[config.mk]
export PLATFORM = asap7
export DESIGN_NAME = seven_seg_sched
export DESIGN_NICKNAME = d
export VERILOG_FILES = /design/src/rtl/seven_seg_sched_pkg.sv /design/src/rtl/seven_seg_sched_rr_pick.sv /design/src/rtl/seven_seg_sched.sv
export SDC_FILE = /design/constraint.sdc
export NUM_CORES = 1
export LEC_CHECK = 0
export BUFFER_PORTS_ARGS = -buffer_cell BUFx4_ASAP7_75t_R
export CAP_MARGIN = 40
export CORE_MARGIN = 2.5
export CORE_UTILIZATION = 55
export CORNER = TC
export CTS_CLUSTER_DIAMETER = 20
export DETAILED_ROUTE_END_ITERATION = 16
export PLACE_DENSITY = 0.89
export SETUP_SLACK_MARGIN = 20.0
export SYNTH_ARGS = -nofsm -noshare
export SYNTH_HDL_FRONTEND = slang
export SYNTH_SLANG_ARGS = --single-unit
[constraint.sdc]
# times in ps, capacitances in fF
create_clock -name clk -period 560 [get_ports clk]
set_clock_uncertainty 5 [all_clocks]
set_input_delay 84 -clock clk [delete_from_list [all_inputs] [get_ports clk]]
set_output_delay 84 -clock clk [all_outputs]
set_load 3 [all_outputs]
[src/rtl/seven_seg_sched_pkg.sv]
// Shared types and constants for the seven-segment display scheduler.
// Optional build macro: SEVEN_SEG_SCHED_PRIO_EN (source 0 preempts the rotation).
package seven_seg_sched_pkg;

  typedef enum logic [1:0] {
    IDLE,
    SHOW,
    BLANK
  } state_t;

  localparam int DEF_DWELL_CYCLES = 12_000_000;  // 1 s at 12 MHz
  localparam int DEF_BLANK_CYCLES = 1200;

  // Width of an index able to address n items; never narrower than one bit.
  function automatic int idx_w(input int n);
    return (n > 2) ? $clog2(n) : 1;
  endfunction

endpackage

[src/rtl/seven_seg_sched_rr_pick.sv]
// Combinational round-robin picker: first requester after 'last', wrapping modulo N.
// Shared with other schedulers; holds no state.
module rr_pick
  import seven_seg_sched_pkg::*;
#(
  parameter int N = 4,
  parameter int W = idx_w(N)
) (
  input  logic [N-1:0] req,
  input  logic [W-1:0] last,
  output logic [W-1:0] winner,
  output logic         any
);

  logic [W-1:0] idx;

  // NOTE: every output of a combinational block gets a default first so no latch is inferred.
  always_comb begin
    winner = '0;
    any    = 1'b0;
    idx    = '0;
    // Walk from the farthest candidate inwards so the nearest requester is written last.
    for (int k = N; k >= 1; k--) begin
      idx = W'((int'(last) + k) % N);
      if (req[idx]) begin
        winner = idx;
        any    = 1'b1;
      end
    end
  end

endmodule

[src/rtl/seven_seg_sched.sv]
// Round-robin time-sharing of a two-digit display between N_SRC byte producers.
// Optional build macro: SEVEN_SEG_SCHED_PRIO_EN (req[0] rising edge preempts other sources).
module seven_seg_sched
  import seven_seg_sched_pkg::*;
#(
  parameter int N_SRC        = 4,
  parameter int DWELL_CYCLES = DEF_DWELL_CYCLES,
  parameter int BLANK_CYCLES = DEF_BLANK_CYCLES,
  localparam int SRC_W       = idx_w(N_SRC),
  localparam int CNT_W       = idx_w((DWELL_CYCLES > BLANK_CYCLES) ? DWELL_CYCLES : BLANK_CYCLES)
) (
  input  logic               clk,
  input  logic               rst_n,
  input  logic [N_SRC-1:0]   req,
  input  logic [8*N_SRC-1:0] data,
  input  logic               hold,
  output logic [N_SRC-1:0]   ack,
  output logic [7:0]         disp_byte,
  output logic [SRC_W-1:0]   disp_src,
  output logic               disp_valid
);

  state_t           state;
  logic [SRC_W-1:0] last;
  logic [CNT_W-1:0] cnt;
  logic [7:0]       src_byte [N_SRC];
  logic [SRC_W-1:0] rr_winner;
  logic [SRC_W-1:0] grant_src;
  logic             rr_any;
  logic             grant;
  logic             preempt;
  logic             others_req;
  logic             dwell_done;
  logic             blank_done;
  logic [N_SRC-1:0] cur_mask;

  for (genvar i = 0; i < N_SRC; i++) begin : g_byte
    assign src_byte[i] = data[8*i +: 8];
  end

  rr_pick #(
    .N (N_SRC),
    .W (SRC_W)
  ) u_rr_pick (
    .req    (req),
    .last   (last),
    .winner (rr_winner),
    .any    (rr_any)
  );

  // The same counter times both the dwell and the blank gap.
  assign dwell_done = (cnt == CNT_W'(DWELL_CYCLES - 1)) && !hold;
  assign blank_done = (cnt == CNT_W'(BLANK_CYCLES - 1));

  always_comb begin
    cur_mask           = '0;
    cur_mask[disp_src] = 1'b1;
  end

  assign others_req = |(req & ~cur_mask);

`ifdef SEVEN_SEG_SCHED_PRIO_EN
  logic req0_q;
  logic prio_pend;
  logic rise0;

  assign rise0   = req[0] && !req0_q;
  assign preempt = rise0 && (disp_src != '0);

  always_ff @(posedge clk or negedge rst_n) begin
    if (!rst_n) begin
      req0_q    <= 1'b0;
      prio_pend <= 1'b0;
    end else begin
      req0_q <= req[0];
      if (grant)
        prio_pend <= 1'b0;
      else if (rise0 && ((state == SHOW && disp_src != '0) || state == BLANK))
        prio_pend <= 1'b1;
    end
  end

  always_comb begin
    grant     = 1'b0;
    grant_src = rr_winner;
    if (state == IDLE) begin
      grant = rr_any;
    end else if (state == BLANK && blank_done) begin
      grant = rr_any;
      if ((prio_pend || rise0) && req[0]) grant_src = '0;
    end
  end
`else
  assign preempt = 1'b0;

  always_comb begin
    grant     = 1'b0;
    grant_src = rr_winner;
    if (state == IDLE || (state == BLANK && blank_done)) grant = rr_any;
  end
`endif

  // NOTE: sequential state uses non-blocking assignments so every register samples pre-edge values.
  always_ff @(posedge clk or negedge rst_n) begin
    if (!rst_n) begin
      state      <= IDLE;
      last       <= SRC_W'(N_SRC - 1);
      cnt        <= '0;
      disp_byte  <= '0;
      disp_src   <= '0;
      disp_valid <= 1'b0;
      ack        <= '0;
    end else begin
      ack <= '0;
      if (grant) begin
        state          <= SHOW;
        disp_src       <= grant_src;
        last           <= grant_src;
        disp_byte      <= src_byte[grant_src];
        disp_valid     <= 1'b1;
        cnt            <= '0;
        ack[grant_src] <= 1'b1;
      end else begin
        unique case (state)
          SHOW: begin
            disp_byte <= src_byte[disp_src];
            if (dwell_done && !others_req && req[disp_src]) begin
              cnt <= '0;
            end else if (dwell_done && !others_req) begin
              state      <= IDLE;
              disp_valid <= 1'b0;
            end else if (dwell_done || !req[disp_src] || preempt) begin
              state      <= BLANK;
              disp_valid <= 1'b0;
              disp_byte  <= '0;
              cnt        <= '0;
            end else if (!hold) begin
              cnt <= cnt + 1'b1;
            end
          end
          BLANK: begin
            if (blank_done) state <= IDLE;
            else            cnt   <= cnt + 1'b1;
          end
          default: ;  // IDLE only leaves through a grant
        endcase
      end
    end
  end

  ack_matches_src: assert property (@(posedge clk) disable iff (!rst_n)
    (ack == '0) || (ack == cur_mask));

  src_in_range: assert property (@(posedge clk) disable iff (!rst_n)
    int'(disp_src) < N_SRC);

endmodule

==> impl_results.html, run 1 <==
<table>
<tr><th>Metric</th><th>Value</th></tr>
<tr><th colspan="2">Outcome</th></tr>
<tr><td>Outcome</td><td>finished clean</td></tr>
<tr><th colspan="2">Worst setup path</th></tr>
<tr><td>Worst Setup End Kind</td><td>register</td></tr>
<tr><td>Setup Crit Path Kind</td><td>register to register</td></tr>
<tr><td>Largest driver fanout on the critical path</td><td>8</td></tr>
<tr><td>Worst EP required</td><td>between 500 and 600 ps</td></tr>
<tr><td>Critical path arrival</td><td>524 ps</td></tr>
<tr><td>Slowest stage cell, crit path</td><td>DFFASRHQNx1</td></tr>
<tr><td>Biggest cell delay along the critical path</td><td>91 ps</td></tr>
<tr><td>CP startpoint kind</td><td>register</td></tr>
<tr><td>Most common cell on crit path</td><td>OR5x1</td></tr>
<tr><td>Crit-path cells</td><td>OR5x1 &gt; OR4x1 &gt; OR5x1 &gt; OR5x1 &gt; OR4x1 &gt; OR3x1 &gt; AOI22x1</td></tr>
<tr><th colspan="2">Place</th></tr>
<tr><td>Instance area after placement</td><td>approximately 55 µm²</td></tr>
<tr><td>Detail Placement HPWL</td><td>roughly 820 µm</td></tr>
<tr><td>Cell Count Post-Placement</td><td>about 500</td></tr>
<tr><td>Final estimated routing congestion in global placement</td><td>0.5795</td></tr>
<tr><td>Port Buffers</td><td>between 50 and 60</td></tr>
<tr><th colspan="2">Clocking</th></tr>
<tr><td>TritonCTS clock tree</td><td>built</td></tr>
<tr><td>H-Tree Depth</td><td>2</td></tr>
<tr><td>Insertion delay to the later sink of the worst-skew pair</td><td>57 ps</td></tr>
<tr><td>Clock sink count</td><td>43</td></tr>
<tr><td>Clock-pin slew of the registers on the worst-case setup and hold paths</td><td>37 ps</td></tr>
<tr><td>Count of buffers added by post-CTS timing repair for setup</td><td>0</td></tr>
<tr><td>Post-CTS Hold Buffers</td><td>0</td></tr>
<tr><td>Num CTS Buffers</td><td>5</td></tr>
<tr><td>Root Driver</td><td>BUFx2</td></tr>
<tr><td>Gates resized, CTS repair</td><td>0</td></tr>
<tr><td>Bufs on Longest Clock Path</td><td>2</td></tr>
<tr><th colspan="2">Power</th></tr>
<tr><td>Pleak</td><td>40.96 nW</td></tr>
<tr><td>Peak VDD IR</td><td>3.590 mV</td></tr>
<tr><td>Power per cell area</td><td>9658 mW/mm²</td></tr>
<tr><th colspan="2">STA</th></tr>
<tr><td>Final worst-path cycle share</td><td>87.77%</td></tr>
<tr><td>Final setup violation count</td><td>0</td></tr>
<tr><td>Maximum clock frequency</td><td>2035 MHz</td></tr>
<tr><td>Setup TNS</td><td>0 ps</td></tr>
<tr><td>Final Hold Violating Endpoints</td><td>0</td></tr>
<tr><td>Setup repair after global routing missed its margin</td><td>false</td></tr>
<tr><td>Worst-case headroom to the max-slew limit</td><td>62.41%</td></tr>
<tr><td>Final number of max-transition violations</td><td>0</td></tr>
<tr><td>Slew at the pin with the worst max-slew slack</td><td>roughly 120 ps</td></tr>
<tr><td>Minimum clock period</td><td>491.5 ps</td></tr>
<tr><th colspan="2">Logic synthesis</th></tr>
<tr><td>Post-Syn Instances</td><td>368</td></tr>
<tr><td>Share of flip-flops with an asynchronous set or reset after synthesis</td><td>100.0%</td></tr>
<tr><td>Count of yosys warnings during synthesis</td><td>1</td></tr>
<tr><td>Part of the Yosys area used for sequential elements</td><td>34.94%</td></tr>
<tr><td>Flop and latch count out of synthesis</td><td>43</td></tr>
<tr><td>Cell Area, Synth</td><td>~47 µm²</td></tr>
<tr><td>Synth unique cells</td><td>34</td></tr>
<tr><td>Synthesized area divided by synthesized cell count</td><td>0.1268 µm²</td></tr>
<tr><td>Top_reg_cell synth</td><td>DFFASRHQNx1</td></tr>
<tr><th colspan="2">Drt</th></tr>
<tr><td>Count of TritonRoute iterations in the first routing pass</td><td>4</td></tr>
<tr><td>Routed vias</td><td>3870</td></tr>
<tr><td>Count of unresolved DRC violations after routing</td><td>0</td></tr>
<tr><td>Number of vias per cell</td><td>7.400</td></tr>
<tr><td>Drt first-iter violations</td><td>163</td></tr>
<tr><td>WL per Instance</td><td>2.065 µm</td></tr>
<tr><td>Routed Wire Length</td><td>1080 µm</td></tr>
<tr><td>Remaining antenna violation count</td><td>0</td></tr>
<tr><th colspan="2">Layout</th></tr>
<tr><td>Number of antenna cells inserted</td><td>0</td></tr>
<tr><td>Share of cells above drive strength 1</td><td>35.67%</td></tr>
<tr><td>Signed area change from the synthesized netlist to the final layout</td><td>19.16%</td></tr>
<tr><td>Area of all placed cells without fillers</td><td>55.59 µm²</td></tr>
<tr><td>Non-filler cells, final</td><td>523</td></tr>
<tr><td>Fill cell instance count of the final layout</td><td>451</td></tr>
<tr><td>Final #Nets</td><td>495</td></tr>
<tr><th colspan="2">Min path</th></tr>
<tr><td>Worst hold path class</td><td>input pin to async pin</td></tr>
<tr><th colspan="2">Floorplanning</th></tr>
<tr><td>Floorplan die width</td><td>14.21 µm</td></tr>
<tr><td>Die area</td><td>just over 200 µm²</td></tr>
<tr><td>Floorplan die height</td><td>14.21 µm</td></tr>
<tr><td>Number of I/O pins</td><td>54</td></tr>
<tr><td>Initial cell density of the core</td><td>57.38%</td></tr>
<tr><td>Row count</td><td>33</td></tr>
<tr><td>Core footprint</td><td>81.31 µm²</td></tr>
<tr><th colspan="2">GRT</th></tr>
<tr><td>Maximum number of pins on one net before global-route repair</td><td>44</td></tr>
<tr><td>First-pass GRT wire length</td><td>1732 µm</td></tr>
<tr><td>Combined global-route utilization of all metal layers</td><td>6.502%</td></tr>
<tr><td>Via count of the first global-routing pass</td><td>3496</td></tr>
<tr><td>Overflow after GRT</td><td>0</td></tr>
<tr><th colspan="2">Job</th></tr>
<tr><td># Max-Cap Violations</td><td>0</td></tr>
</table>
==> logic make-up (layout without fill, tap and decap cells) <==
| logic type | after synthesis | after routing | share of synthesized area [%] |
|---|---|---|---|
| AO/OA/AOI/OAI | 124 | 124 | 29.66 |
| AND/OR/NAND/NOR | 141 | 141 | 28.09 |
| XOR/XNOR | 2 | 2 | 0.6875 |
| buffers and inverters | 57 | 104 | 6.531 |
| flip-flops | 43 | 43 | 34.94 |
| other | 1 | 43 | 0.09375 |
==> per-layer routing <==
layer  GRT usage [%]  wire length (µm)
M7                 0                 0
M6                 0                 0
M5             1.985                63
M4             2.505               156
M3             12.62               521
M2             14.54               339
==> layout make-up <==
class	instances	area (µm²)	share of cell area, %
multi-input combinational	267	27.26	49.04
sequential	43	16.30	29.32
timing repair buffer	56	5.672	10.20
tap	66	1.925	3.462
tie	43	1.881	3.383
inverter	40	1.750	3.147
clock buffer	7	0.7144	1.285
clock inverter	1	0.08748	0.1574
==> placed cells by master (no fill, tap or decap), types with 2 or more instances in the layout <==
cell type    Yosys  routed
DFFASRHQNx1     43      43
BUFx3            1       3
AO221x1          6       6
OA22x2           3       3
BUFx8            0       2
OR4x1           10      10
AOI21x1          5       5
OA21x2          16      16
AND4x1           7       7
AND3x1          17      17
AO32x1           4       4
OR5x1            7       7
AO21x1          41      41
OA211x2         18      18
OR2x2            9       9
NOR2x1           7       7
INVx1           40      40
BUFx4            0      53
AND2x2          47      47
OR3x1           14      14
OA31x2           3       3
NAND2x1         18      18
TIEHIx1          1      43
BUFx2           15       5
NOR3x1           3       3
AO22x1           2       2
OAI21x1         22      22
==> report_power, final <==
part | switching [W] | internal, W
clock network | 0.0000303 | 0.0000219
logic | 0.000196 | 0.000164
registers | 0.0000206 | 0.000104
==> flip-flops by register name (all words and copies together) (netlist names) <==
register,flops
disp_valid,1
cnt,24
last,2
disp_byte,8
disp_src,2
ack,4
state,2
==> final timing paths <==
kind	from	to	slack (ps)	depth (start not counted)
worst max-delay path	cnt[0]	cnt[23]	69	7
worst min-delay path	rst_n	ack[2]	34	1
max in group asynchronous	rst_n	last[0]	451	1
worst max register to register	cnt[0]	cnt[23]	69	7
min in group clk	state[0]	state[0]	61	1
worst min register to register	state[0]	state[0]	61	1
==> stage by stage <==
stage / setup slack (ps) / util (%) / total power (W) / hold slack (ps)
2_1_floorplan: 101.8 / - / 0.0004262 / 52.33
3_3_place_gp: 75.65 / 67.38 / 0.0004811 / 62.59
3_5_place_dp: 73.40 / 67.38 / 0.0004852 / 63.59
4_1_cts: 68.28 / 68.37 / 0.0005357 / 36.90
5_1_grt: 54.96 / 68.37 / 0.0005587 / 32.99
6_report: 68.51 / 68.37 / 0.0005369 / 33.77
==> cells in the mapped netlist, drive strengths merged, types with 3 or more instances <==
| master | n | area, µm² |
|---|---|---|
| AO221 | 6 | 0.8748 |
| AO32 | 4 | 0.4666 |
| OR3 | 14 | 1.225 |
| OA211 | 18 | 2.100 |
| DFFASRHQN | 43 | 16.30 |
| OA21 | 16 | 1.633 |
| NOR3 | 3 | 0.4811 |
| NOR2 | 7 | 0.6124 |
| OAI21 | 22 | 2.566 |
| OR5 | 7 | 0.8165 |
| AO21 | 41 | 3.587 |
| AND2 | 47 | 4.112 |
| INV | 40 | 1.750 |
| AOI21 | 5 | 0.5832 |
| OR2 | 9 | 0.7873 |
| OR4 | 10 | 1.021 |
| OA22 | 3 | 0.4374 |
| NAND2 | 18 | 1.575 |
| AND4 | 7 | 0.7144 |
| AND3 | 17 | 1.487 |
| OA31 | 3 | 0.6561 |
| BUF | 17 | 1.298 |
==> worst max-delay path: cells and delay by family (launching register included) <==
family           cells  cell delay [ps]
AND/OR/NAND/NOR      6              361
AO/OA/AOI/OAI        1               15
flip-flops           1               91
(Power assumes the default switching activity.)
==> run 2: changes to the inputs <==
- RECOVER_POWER: not set -> 100
==> impl_results.html, run 2 (synthesized netlist as in run 1, its figures left out) <==
<table>
<tr><th>Metric</th><th>Value</th></tr>
<tr><th colspan="2">GRT</th></tr>
<tr><td>Overflow after GRT</td><td>0 (unchanged)</td></tr>
<tr><td>Maximum number of pins on one net before global-route repair</td><td>44 (unchanged)</td></tr>
<tr><td>First-pass GRT wire length</td><td>1732 µm (unchanged)</td></tr>
<tr><td>Via count of the first global-routing pass</td><td>3496 (unchanged)</td></tr>
<tr><td>Combined global-route utilization of all metal layers</td><td>6.502% (unchanged)</td></tr>
<tr><th colspan="2">Worst setup path</th></tr>
<tr><td>Worst Setup End Kind</td><td>register (unchanged)</td></tr>
<tr><td>Setup Crit Path Kind</td><td>register to register (unchanged)</td></tr>
<tr><td>Critical path arrival</td><td>524 ps (about the same)</td></tr>
<tr><td>R2r endpoint</td><td>cnt[23] (unchanged)</td></tr>
<tr><td>R2r setup slk</td><td>68 ps (was 69 ps)</td></tr>
<tr><td>FF-to-FF Start</td><td>cnt[0] (unchanged)</td></tr>
<tr><td>Worst EP required</td><td>592 ps (about the same)</td></tr>
<tr><td>Largest driver fanout on the critical path</td><td>8 (unchanged)</td></tr>
<tr><td>Cell count of the worst reg-to-reg path</td><td>7 (unchanged)</td></tr>
<tr><td>CP startpoint kind</td><td>register (unchanged)</td></tr>
<tr><th colspan="2">Clocking</th></tr>
<tr><td>Num CTS Buffers</td><td>5 (unchanged)</td></tr>
<tr><td>Insertion delay to the later sink of the worst-skew pair</td><td>57 ps (about the same)</td></tr>
<tr><td>Gates resized, CTS repair</td><td>0 (unchanged)</td></tr>
<tr><td>Post-CTS Hold Buffers</td><td>0 (unchanged)</td></tr>
<tr><td>H-Tree Depth</td><td>2 (unchanged)</td></tr>
<tr><td>Bufs on Longest Clock Path</td><td>2 (unchanged)</td></tr>
<tr><td>Count of buffers added by post-CTS timing repair for setup</td><td>0 (unchanged)</td></tr>
<tr><td>Root Driver</td><td>BUFx2 (unchanged)</td></tr>
<tr><td>TritonCTS clock tree</td><td>built (unchanged)</td></tr>
<tr><td>Clock sink count</td><td>43 (unchanged)</td></tr>
<tr><td>Clock-pin slew of the registers on the worst-case setup and hold paths</td><td>37 ps (about the same)</td></tr>
<tr><th colspan="2">Layout</th></tr>
<tr><td>Number of antenna cells inserted</td><td>0 (unchanged)</td></tr>
<tr><td>Most frequent cells in the layout</td><td>52 x BUFx4, 47 x AND2x2, 43 x DFFASRHQNx1, 43 x TIEHIx1, 41 x AO21x1 (was 53 x BUFx4, 47 x AND2x2, 43 x DFFASRHQNx1, 43 x TIEHIx1, 41 x AO21x1)</td></tr>
<tr><td>Post-layout utilization of the core</td><td>68.30% (was 68.37%)</td></tr>
<tr><td>Top reg by flops</td><td>cnt (unchanged)</td></tr>
<tr><td>Signed area change from the synthesized netlist to the final layout</td><td>19.03% (was 19.16%)</td></tr>
<tr><td>Share of cells above drive strength 1</td><td>35.67% (unchanged)</td></tr>
<tr><td>Non-filler cells, final</td><td>523 (unchanged)</td></tr>
<tr><td>Regs by FF count</td><td>cnt: 24 flops, disp_byte: 8 flops, ack: 4 flops (unchanged)</td></tr>
<tr><td>Commonest non-fill, non-tap cell in the layout</td><td>BUFx4 (unchanged)</td></tr>
<tr><td>Largest register FFs</td><td>24 (unchanged)</td></tr>
<tr><td>Final #Nets</td><td>495 (unchanged)</td></tr>
<tr><th colspan="2">Floorplanning</th></tr>
<tr><td>Floorplan die width</td><td>14.21 µm (unchanged)</td></tr>
<tr><td>Core footprint</td><td>81.31 µm² (unchanged)</td></tr>
<tr><td>Row count</td><td>33 (unchanged)</td></tr>
<tr><td>Initial cell density of the core</td><td>57.38% (unchanged)</td></tr>
<tr><td>Die area</td><td>201.9 µm² (unchanged)</td></tr>
<tr><td>Floorplan die height</td><td>14.21 µm (unchanged)</td></tr>
<tr><td>Number of I/O pins</td><td>54 (unchanged)</td></tr>
<tr><th colspan="2">STA</th></tr>
<tr><td>Final worst-path cycle share</td><td>87.92% (was 87.77%)</td></tr>
<tr><td>Fin Hold WS</td><td>53.35 ps (was 33.77 ps)</td></tr>
<tr><td>Worst-case headroom to the max-slew limit</td><td>38.93% (was 62.41%)</td></tr>
<tr><td>Final setup violation count</td><td>0 (unchanged)</td></tr>
<tr><td>Final number of max-transition violations</td><td>0 (unchanged)</td></tr>
<tr><td>Final Hold Violating Endpoints</td><td>0 (unchanged)</td></tr>
<tr><td>Maximum clock frequency</td><td>2031 MHz (was 2035 MHz)</td></tr>
<tr><td>Setup TNS</td><td>0 ps (unchanged)</td></tr>
<tr><td>Setup repair after global routing missed its margin</td><td>false (unchanged)</td></tr>
<tr><td>Slew at the pin with the worst max-slew slack</td><td>195.4 ps (was 120.3 ps)</td></tr>
<tr><td>Minimum clock period</td><td>492.3 ps (was 491.5 ps)</td></tr>
<tr><th colspan="2">Drt</th></tr>
<tr><td>WL per Instance</td><td>2.065 µm (unchanged)</td></tr>
<tr><td>Drt first-iter violations</td><td>159 (was 163)</td></tr>
<tr><td>Count of unresolved DRC violations after routing</td><td>0 (unchanged)</td></tr>
<tr><td>Number of vias per cell</td><td>7.543 (was 7.400)</td></tr>
<tr><td>Routed Wire Length</td><td>1080 µm (unchanged)</td></tr>
<tr><td>Count of TritonRoute iterations in the first routing pass</td><td>4 (unchanged)</td></tr>
<tr><td>Routed vias</td><td>3945 (was 3870)</td></tr>
<tr><td>Remaining antenna violation count</td><td>0 (unchanged)</td></tr>
<tr><th colspan="2">Outcome</th></tr>
<tr><td>Outcome</td><td>finished clean (unchanged)</td></tr>
<tr><th colspan="2">Place</th></tr>
<tr><td>Final estimated routing congestion in global placement</td><td>0.5795 (unchanged)</td></tr>
<tr><td>Cell Count Post-Placement</td><td>515 (unchanged)</td></tr>
<tr><td>Port Buffers</td><td>53 (unchanged)</td></tr>
<tr><td>Detail Placement HPWL</td><td>821.8 µm (unchanged)</td></tr>
<tr><th colspan="2">Power</th></tr>
<tr><td>Peak VDD IR</td><td>3.600 mV (was 3.590 mV)</td></tr>
<tr><td>Power per cell area</td><td>9653 mW/mm² (was 9658 mW/mm²)</td></tr>
<tr><td>Pleak</td><td>40.84 nW (was 40.96 nW)</td></tr>
<tr><th colspan="2">Min path</th></tr>
<tr><td>Worst hold path class</td><td>input pin to async pin (unchanged)</td></tr>
<tr><th colspan="2">Job</th></tr>
<tr><td># Max-Cap Violations</td><td>0 (unchanged)</td></tr>
</table>
run 2: changes by cell type in the layout (fill, tap and decap cells not counted):
cell	before	now
BUFx4	53	52
BUFx3	3	1
BUFx2	5	8
run 2: worst max-delay path by stage:
stage | startpoint | to | slack [ps]
3_5_place_dp | cnt[0] | cnt[23] | 73
4_1_cts | cnt[0] | cnt[23] | 68
3_3_place_gp | cnt[0] | cnt[23] | 76
5_1_grt | cnt[0] | cnt[23] | 55
2_1_floorplan | cnt[0] | cnt[23] | 102
6_report | cnt[0] | cnt[23] | 68
run 2: report_power, final:
| group | leakage (nW) | switching (W) | internal [W] |
|---|---|---|---|
| registers | 6.66 | 0.0000207 | 0.000104 |
| clock network | 0.921 | 0.0000301 | 0.0000219 |
| logic | 33.3 | 0.000196 | 0.000163 |
| total | 40.8 | 0.000247 | 0.000289 |
run 2: per-stage QoR:
step / total power (W) / cell area, µm² / setup slack (ps)
floorplan: 0.0004262 / 48.49 / 101.8
global placement: 0.0004811 / 54.79 / 75.65
detailed placement: 0.0004852 / 54.79 / 73.40
CTS: 0.0005357 / 55.59 / 68.28
global route: 0.0005577 / 55.54 / 54.96
finish: 0.0005361 / 55.54 / 67.67
run 2: final cells by class:
type / instances / area (µm²)
multi-input combinational: 267 / 27.26
fill: 452 / 25.78
sequential: 43 / 16.30
timing repair buffer: 56 / 5.613
tap: 66 / 1.925
tie: 43 / 1.881
inverter: 40 / 1.750
clock buffer: 7 / 0.7144
clock inverter: 1 / 0.08748
run 2: per-layer routing:
layer	up-vias	wire length, µm	GRT usage (%)
M2	2067	336	14.54
M7	-	0	0
M3	370	516	12.62
M4	60	165	2.505
M6	0	0	0
M5	0	61	1.985
M1	1448	-	-
run 2: worst max-delay path, stage by stage (launching register included):
cell         delay [ps]
DFFASRHQNx1          91
OR5x1                62
OR4x1                59
OR5x1                67
OR5x1                79
OR4x1                58
OR3x1                37
AOI22x1              15
==> run 3: changes to the inputs <==
- CELL_PAD_IN_SITES_DETAIL_PLACEMENT: not set -> 0
- CELL_PAD_IN_SITES_GLOBAL_PLACEMENT: not set -> 2
- CORE_MARGIN: 2.5 -> 1
- CORE_UTILIZATION: 55 -> 38
- PLACE_DENSITY: 0.89 -> 0.93
==> impl_results.html, run 3 (synthesized netlist as in run 1, its figures left out) <==
<table>
<tr><th>Metric</th><th>Value</th></tr>
<tr><th colspan="2">Layout</th></tr>
<tr><td>Commonest non-fill, non-tap cell in the layout</td><td>BUFx4 (unchanged)</td></tr>
<tr><td>Area of all placed cells without fillers</td><td>56.00 µm² (was 55.54 µm²)</td></tr>
<tr><td>Number of antenna cells inserted</td><td>0 (unchanged)</td></tr>
<tr><td>Signed area change from the synthesized netlist to the final layout</td><td>20.03% (was 19.03%)</td></tr>
<tr><td>Fill cell instance count of the final layout</td><td>674 (was 452)</td></tr>
<tr><td>Regs by FF count</td><td>cnt: 24 flops, disp_byte: 8 flops, ack: 4 flops (unchanged)</td></tr>
<tr><td>Share of cells above drive strength 1</td><td>35.67% (unchanged)</td></tr>
<tr><td>Top reg by flops</td><td>cnt (unchanged)</td></tr>
<tr><td>Largest register FFs</td><td>24 (unchanged)</td></tr>
<tr><td>Final #Nets</td><td>495 (unchanged)</td></tr>
<tr><td>Most frequent cells in the layout</td><td>57 x BUFx4, 47 x AND2x2, 43 x DFFASRHQNx1, 43 x TIEHIx1, 41 x AO21x1 (was 52 x BUFx4, 47 x AND2x2, 43 x DFFASRHQNx1, 43 x TIEHIx1, 41 x AO21x1)</td></tr>
<tr><th colspan="2">Drt</th></tr>
<tr><td>Number of vias per cell</td><td>7.063 (was 7.543)</td></tr>
<tr><td>Routed vias</td><td>3793 (was 3945)</td></tr>
<tr><td>Routed M4 length</td><td>89 µm (was 165 µm)</td></tr>
<tr><td>Detailed-routing wirelength on M2</td><td>412 µm (was 336 µm)</td></tr>
<tr><td>Count of TritonRoute iterations in the first routing pass</td><td>4 (unchanged)</td></tr>
<tr><td>Total length of routed M3 wires</td><td>504 µm (was 516 µm)</td></tr>
<tr><td>Drt first-iter violations</td><td>88 (was 159)</td></tr>
<tr><td>Count of unresolved DRC violations after routing</td><td>0 (unchanged)</td></tr>
<tr><td>WL per Instance</td><td>1.927 µm (was 2.065 µm)</td></tr>
<tr><td>Remaining antenna violation count</td><td>0 (unchanged)</td></tr>
<tr><td>Routed Wire Length</td><td>1035 µm (was 1080 µm)</td></tr>
<tr><th colspan="2">Clocking</th></tr>
<tr><td>Num CTS Buffers</td><td>5 (unchanged)</td></tr>
<tr><td>Count of buffers added by post-CTS timing repair for setup</td><td>0 (unchanged)</td></tr>
<tr><td>Post-CTS Hold Buffers</td><td>0 (unchanged)</td></tr>
<tr><td>Bufs on Longest Clock Path</td><td>2 (unchanged)</td></tr>
<tr><td>Clock-pin slew of the registers on the worst-case setup and hold paths</td><td>24 ps (was 37 ps)</td></tr>
<tr><td>Root Driver</td><td>BUFx4 (was BUFx2)</td></tr>
<tr><td>Insertion delay to the later sink of the worst-skew pair</td><td>57 ps (about the same)</td></tr>
<tr><td>H-Tree Depth</td><td>2 (unchanged)</td></tr>
<tr><td>Gates resized, CTS repair</td><td>0 (unchanged)</td></tr>
<tr><td>Clock sink count</td><td>43 (unchanged)</td></tr>
<tr><td>TritonCTS clock tree</td><td>built (unchanged)</td></tr>
<tr><th colspan="2">Place</th></tr>
<tr><td>Detail Placement HPWL</td><td>781.9 µm (was 821.8 µm)</td></tr>
<tr><td>Port Buffers</td><td>53 (unchanged)</td></tr>
<tr><td>Instance area after placement</td><td>55.20 µm² (was 54.79 µm²)</td></tr>
<tr><td>Setup WS pre-CTS</td><td>69.52 ps (was 73.40 ps)</td></tr>
<tr><td>Final estimated routing congestion in global placement</td><td>0.5417 (was 0.5795)</td></tr>
<tr><th colspan="2">Floorplanning</th></tr>
<tr><td>Floorplan die height</td><td>13.08 µm (was 14.21 µm)</td></tr>
<tr><td>Floorplan die width</td><td>13.08 µm (was 14.21 µm)</td></tr>
<tr><td>Initial cell density of the core</td><td>39.22% (was 57.38%)</td></tr>
<tr><td>Row count</td><td>40 (was 33)</td></tr>
<tr><td>Core footprint</td><td>119.0 µm² (was 81.31 µm²)</td></tr>
<tr><td>Die area</td><td>171.1 µm² (was 201.9 µm²)</td></tr>
<tr><td>Number of I/O pins</td><td>54 (unchanged)</td></tr>
<tr><th colspan="2">GRT</th></tr>
<tr><td>Combined global-route utilization of all metal layers</td><td>7.601% (was 6.502%)</td></tr>
<tr><td>First-pass GRT wire length</td><td>1679 µm (was 1732 µm)</td></tr>
<tr><td>Maximum number of pins on one net before global-route repair</td><td>44 (unchanged)</td></tr>
<tr><td>Via count of the first global-routing pass</td><td>3575 (was 3496)</td></tr>
<tr><td>Overflow after GRT</td><td>0 (unchanged)</td></tr>
<tr><th colspan="2">STA</th></tr>
<tr><td>Final Hold Violating Endpoints</td><td>0 (unchanged)</td></tr>
<tr><td>Final worst-path cycle share</td><td>87.84% (was 87.92%)</td></tr>
<tr><td>Least setup slack across all paths after layout</td><td>68.12 ps (was 67.67 ps)</td></tr>
<tr><td>Maximum clock frequency</td><td>2033 MHz (was 2031 MHz)</td></tr>
<tr><td>Final setup violation count</td><td>0 (unchanged)</td></tr>
<tr><td>Minimum clock period</td><td>491.9 ps (was 492.3 ps)</td></tr>
<tr><td>Final number of max-transition violations</td><td>0 (unchanged)</td></tr>
<tr><td>Setup repair after global routing missed its margin</td><td>false (unchanged)</td></tr>
<tr><td>Worst-case headroom to the max-slew limit</td><td>37.23% (was 38.93%)</td></tr>
<tr><td>Setup TNS</td><td>0 ps (unchanged)</td></tr>
<tr><td>Slew at the pin with the worst max-slew slack</td><td>200.9 ps (was 195.4 ps)</td></tr>
<tr><th colspan="2">Worst setup path</th></tr>
<tr><td>CP startpoint kind</td><td>register (unchanged)</td></tr>
<tr><td>Setup Crit Path Kind</td><td>register to register (unchanged)</td></tr>
<tr><td>Largest driver fanout on the critical path</td><td>8 (unchanged)</td></tr>
<tr><td>Worst Setup End Kind</td><td>register (unchanged)</td></tr>
<tr><td>Worst EP required</td><td>594 ps (was 592 ps)</td></tr>
<tr><td>Critical path arrival</td><td>526 ps (was 524 ps)</td></tr>
<tr><th colspan="2">Power</th></tr>
<tr><td>Sum of internal, switching and leakage power</td><td>0.0005391 W (was 0.0005361 W)</td></tr>
<tr><td>Cell-internal power</td><td>0.0002948 W (was 0.0002891 W)</td></tr>
<tr><td>Sequential fraction of design power</td><td>23.1% (was 23.3%)</td></tr>
<tr><td>Sw frac</td><td>45.31% (was 46.06%)</td></tr>
<tr><td>Power per cell area</td><td>9627 mW/mm² (was 9653 mW/mm²)</td></tr>
<tr><td>Portion of total power attributed to the clock network</td><td>10.4% (was 9.7%)</td></tr>
<tr><td>Net load switching power</td><td>0.0002443 W (was 0.0002469 W)</td></tr>
<tr><td>Pleak</td><td>40.95 nW (was 40.84 nW)</td></tr>
<tr><td>Gate power share</td><td>66.5% (was 66.9%)</td></tr>
<tr><td>Peak VDD IR</td><td>2.898 mV (was 3.600 mV)</td></tr>
<tr><th colspan="2">Outcome</th></tr>
<tr><td>Outcome</td><td>finished clean (unchanged)</td></tr>
<tr><th colspan="2">Min path</th></tr>
<tr><td>Worst hold path class</td><td>input pin to async pin (unchanged)</td></tr>
<tr><th colspan="2">Job</th></tr>
<tr><td># Max-Cap Violations</td><td>0 (unchanged)</td></tr>
</table>
==> run 3: cell types whose count changed in the layout (fill, tap and decap cells not counted), sizes merged <==
cell,previous run,this run
BUF,63,64
INV,41,40
==> run 3: power groups by stage <==
stage	registers, W	clock network, W	logic (W)
3_3_place_gp	0.000126	0	0.000359
2_1_floorplan	0.000123	0	0.000303
6_report	0.000125	0.0000560	0.000359
4_1_cts	0.000125	0.0000568	0.000361
3_5_place_dp	0.000127	0	0.000360
5_1_grt	0.000127	0.0000596	0.000379
==> run 3: final cells by class <==
type | count | area [µm²] | area share (%)
clock buffer | 8 | 0.8602 | 1.536
timing repair buffer | 56 | 5.613 | 10.02
sequential | 43 | 16.30 | 29.11
tie | 43 | 1.881 | 3.358
tap | 80 | 2.333 | 4.166
multi-input combinational | 267 | 27.26 | 48.69
inverter | 40 | 1.750 | 3.124
==> run 3: worst paths after layout <==
check                        from     endpoint  slack, ps  cells after the start
hold / removal              rst_n  disp_src[0]         54                      1
min in group clk           cnt[6]       cnt[6]         60                      1
setup reg to reg           cnt[0]      cnt[23]         68                      7
hold reg to reg            cnt[6]       cnt[6]         60                      1
setup / recovery           cnt[0]      cnt[23]         68                      7
max in group asynchronous   rst_n      last[1]        414                      1
==> run 3: stage by stage <==
stage | hold slack, ps | util [%] | cells
after global routing | 62.65 | 47.07 | 537
after CTS | 37.97 | 47.12 | 537
final | 54.17 | 47.07 | 537
after detailed placement | 62.14 | 46.40 | 529
after floorplan | 52.33 | - | 410
after global placement | 62.32 | 46.40 | 529
==> run 3: worst max-delay path: stages (launching register included) <==
cell and delay [ps]:
DFFASRHQNx1 87, OR5x1 63, OR4x1 60, OR5x1 67, OR5x1 79, OR4x1 59, OR3x1 37, AOI22x1 14
==> run 3: routing by layer <==
layer  GRT usage, %  vias up  share of wire (%)
M5            1.614        0                2.8
M2            18.86     2085                 40
M4            1.611       37                8.6
M6                0        0                  0
M1                -     1448                  -
M7                0        -                  0
M3            15.05      223                 49
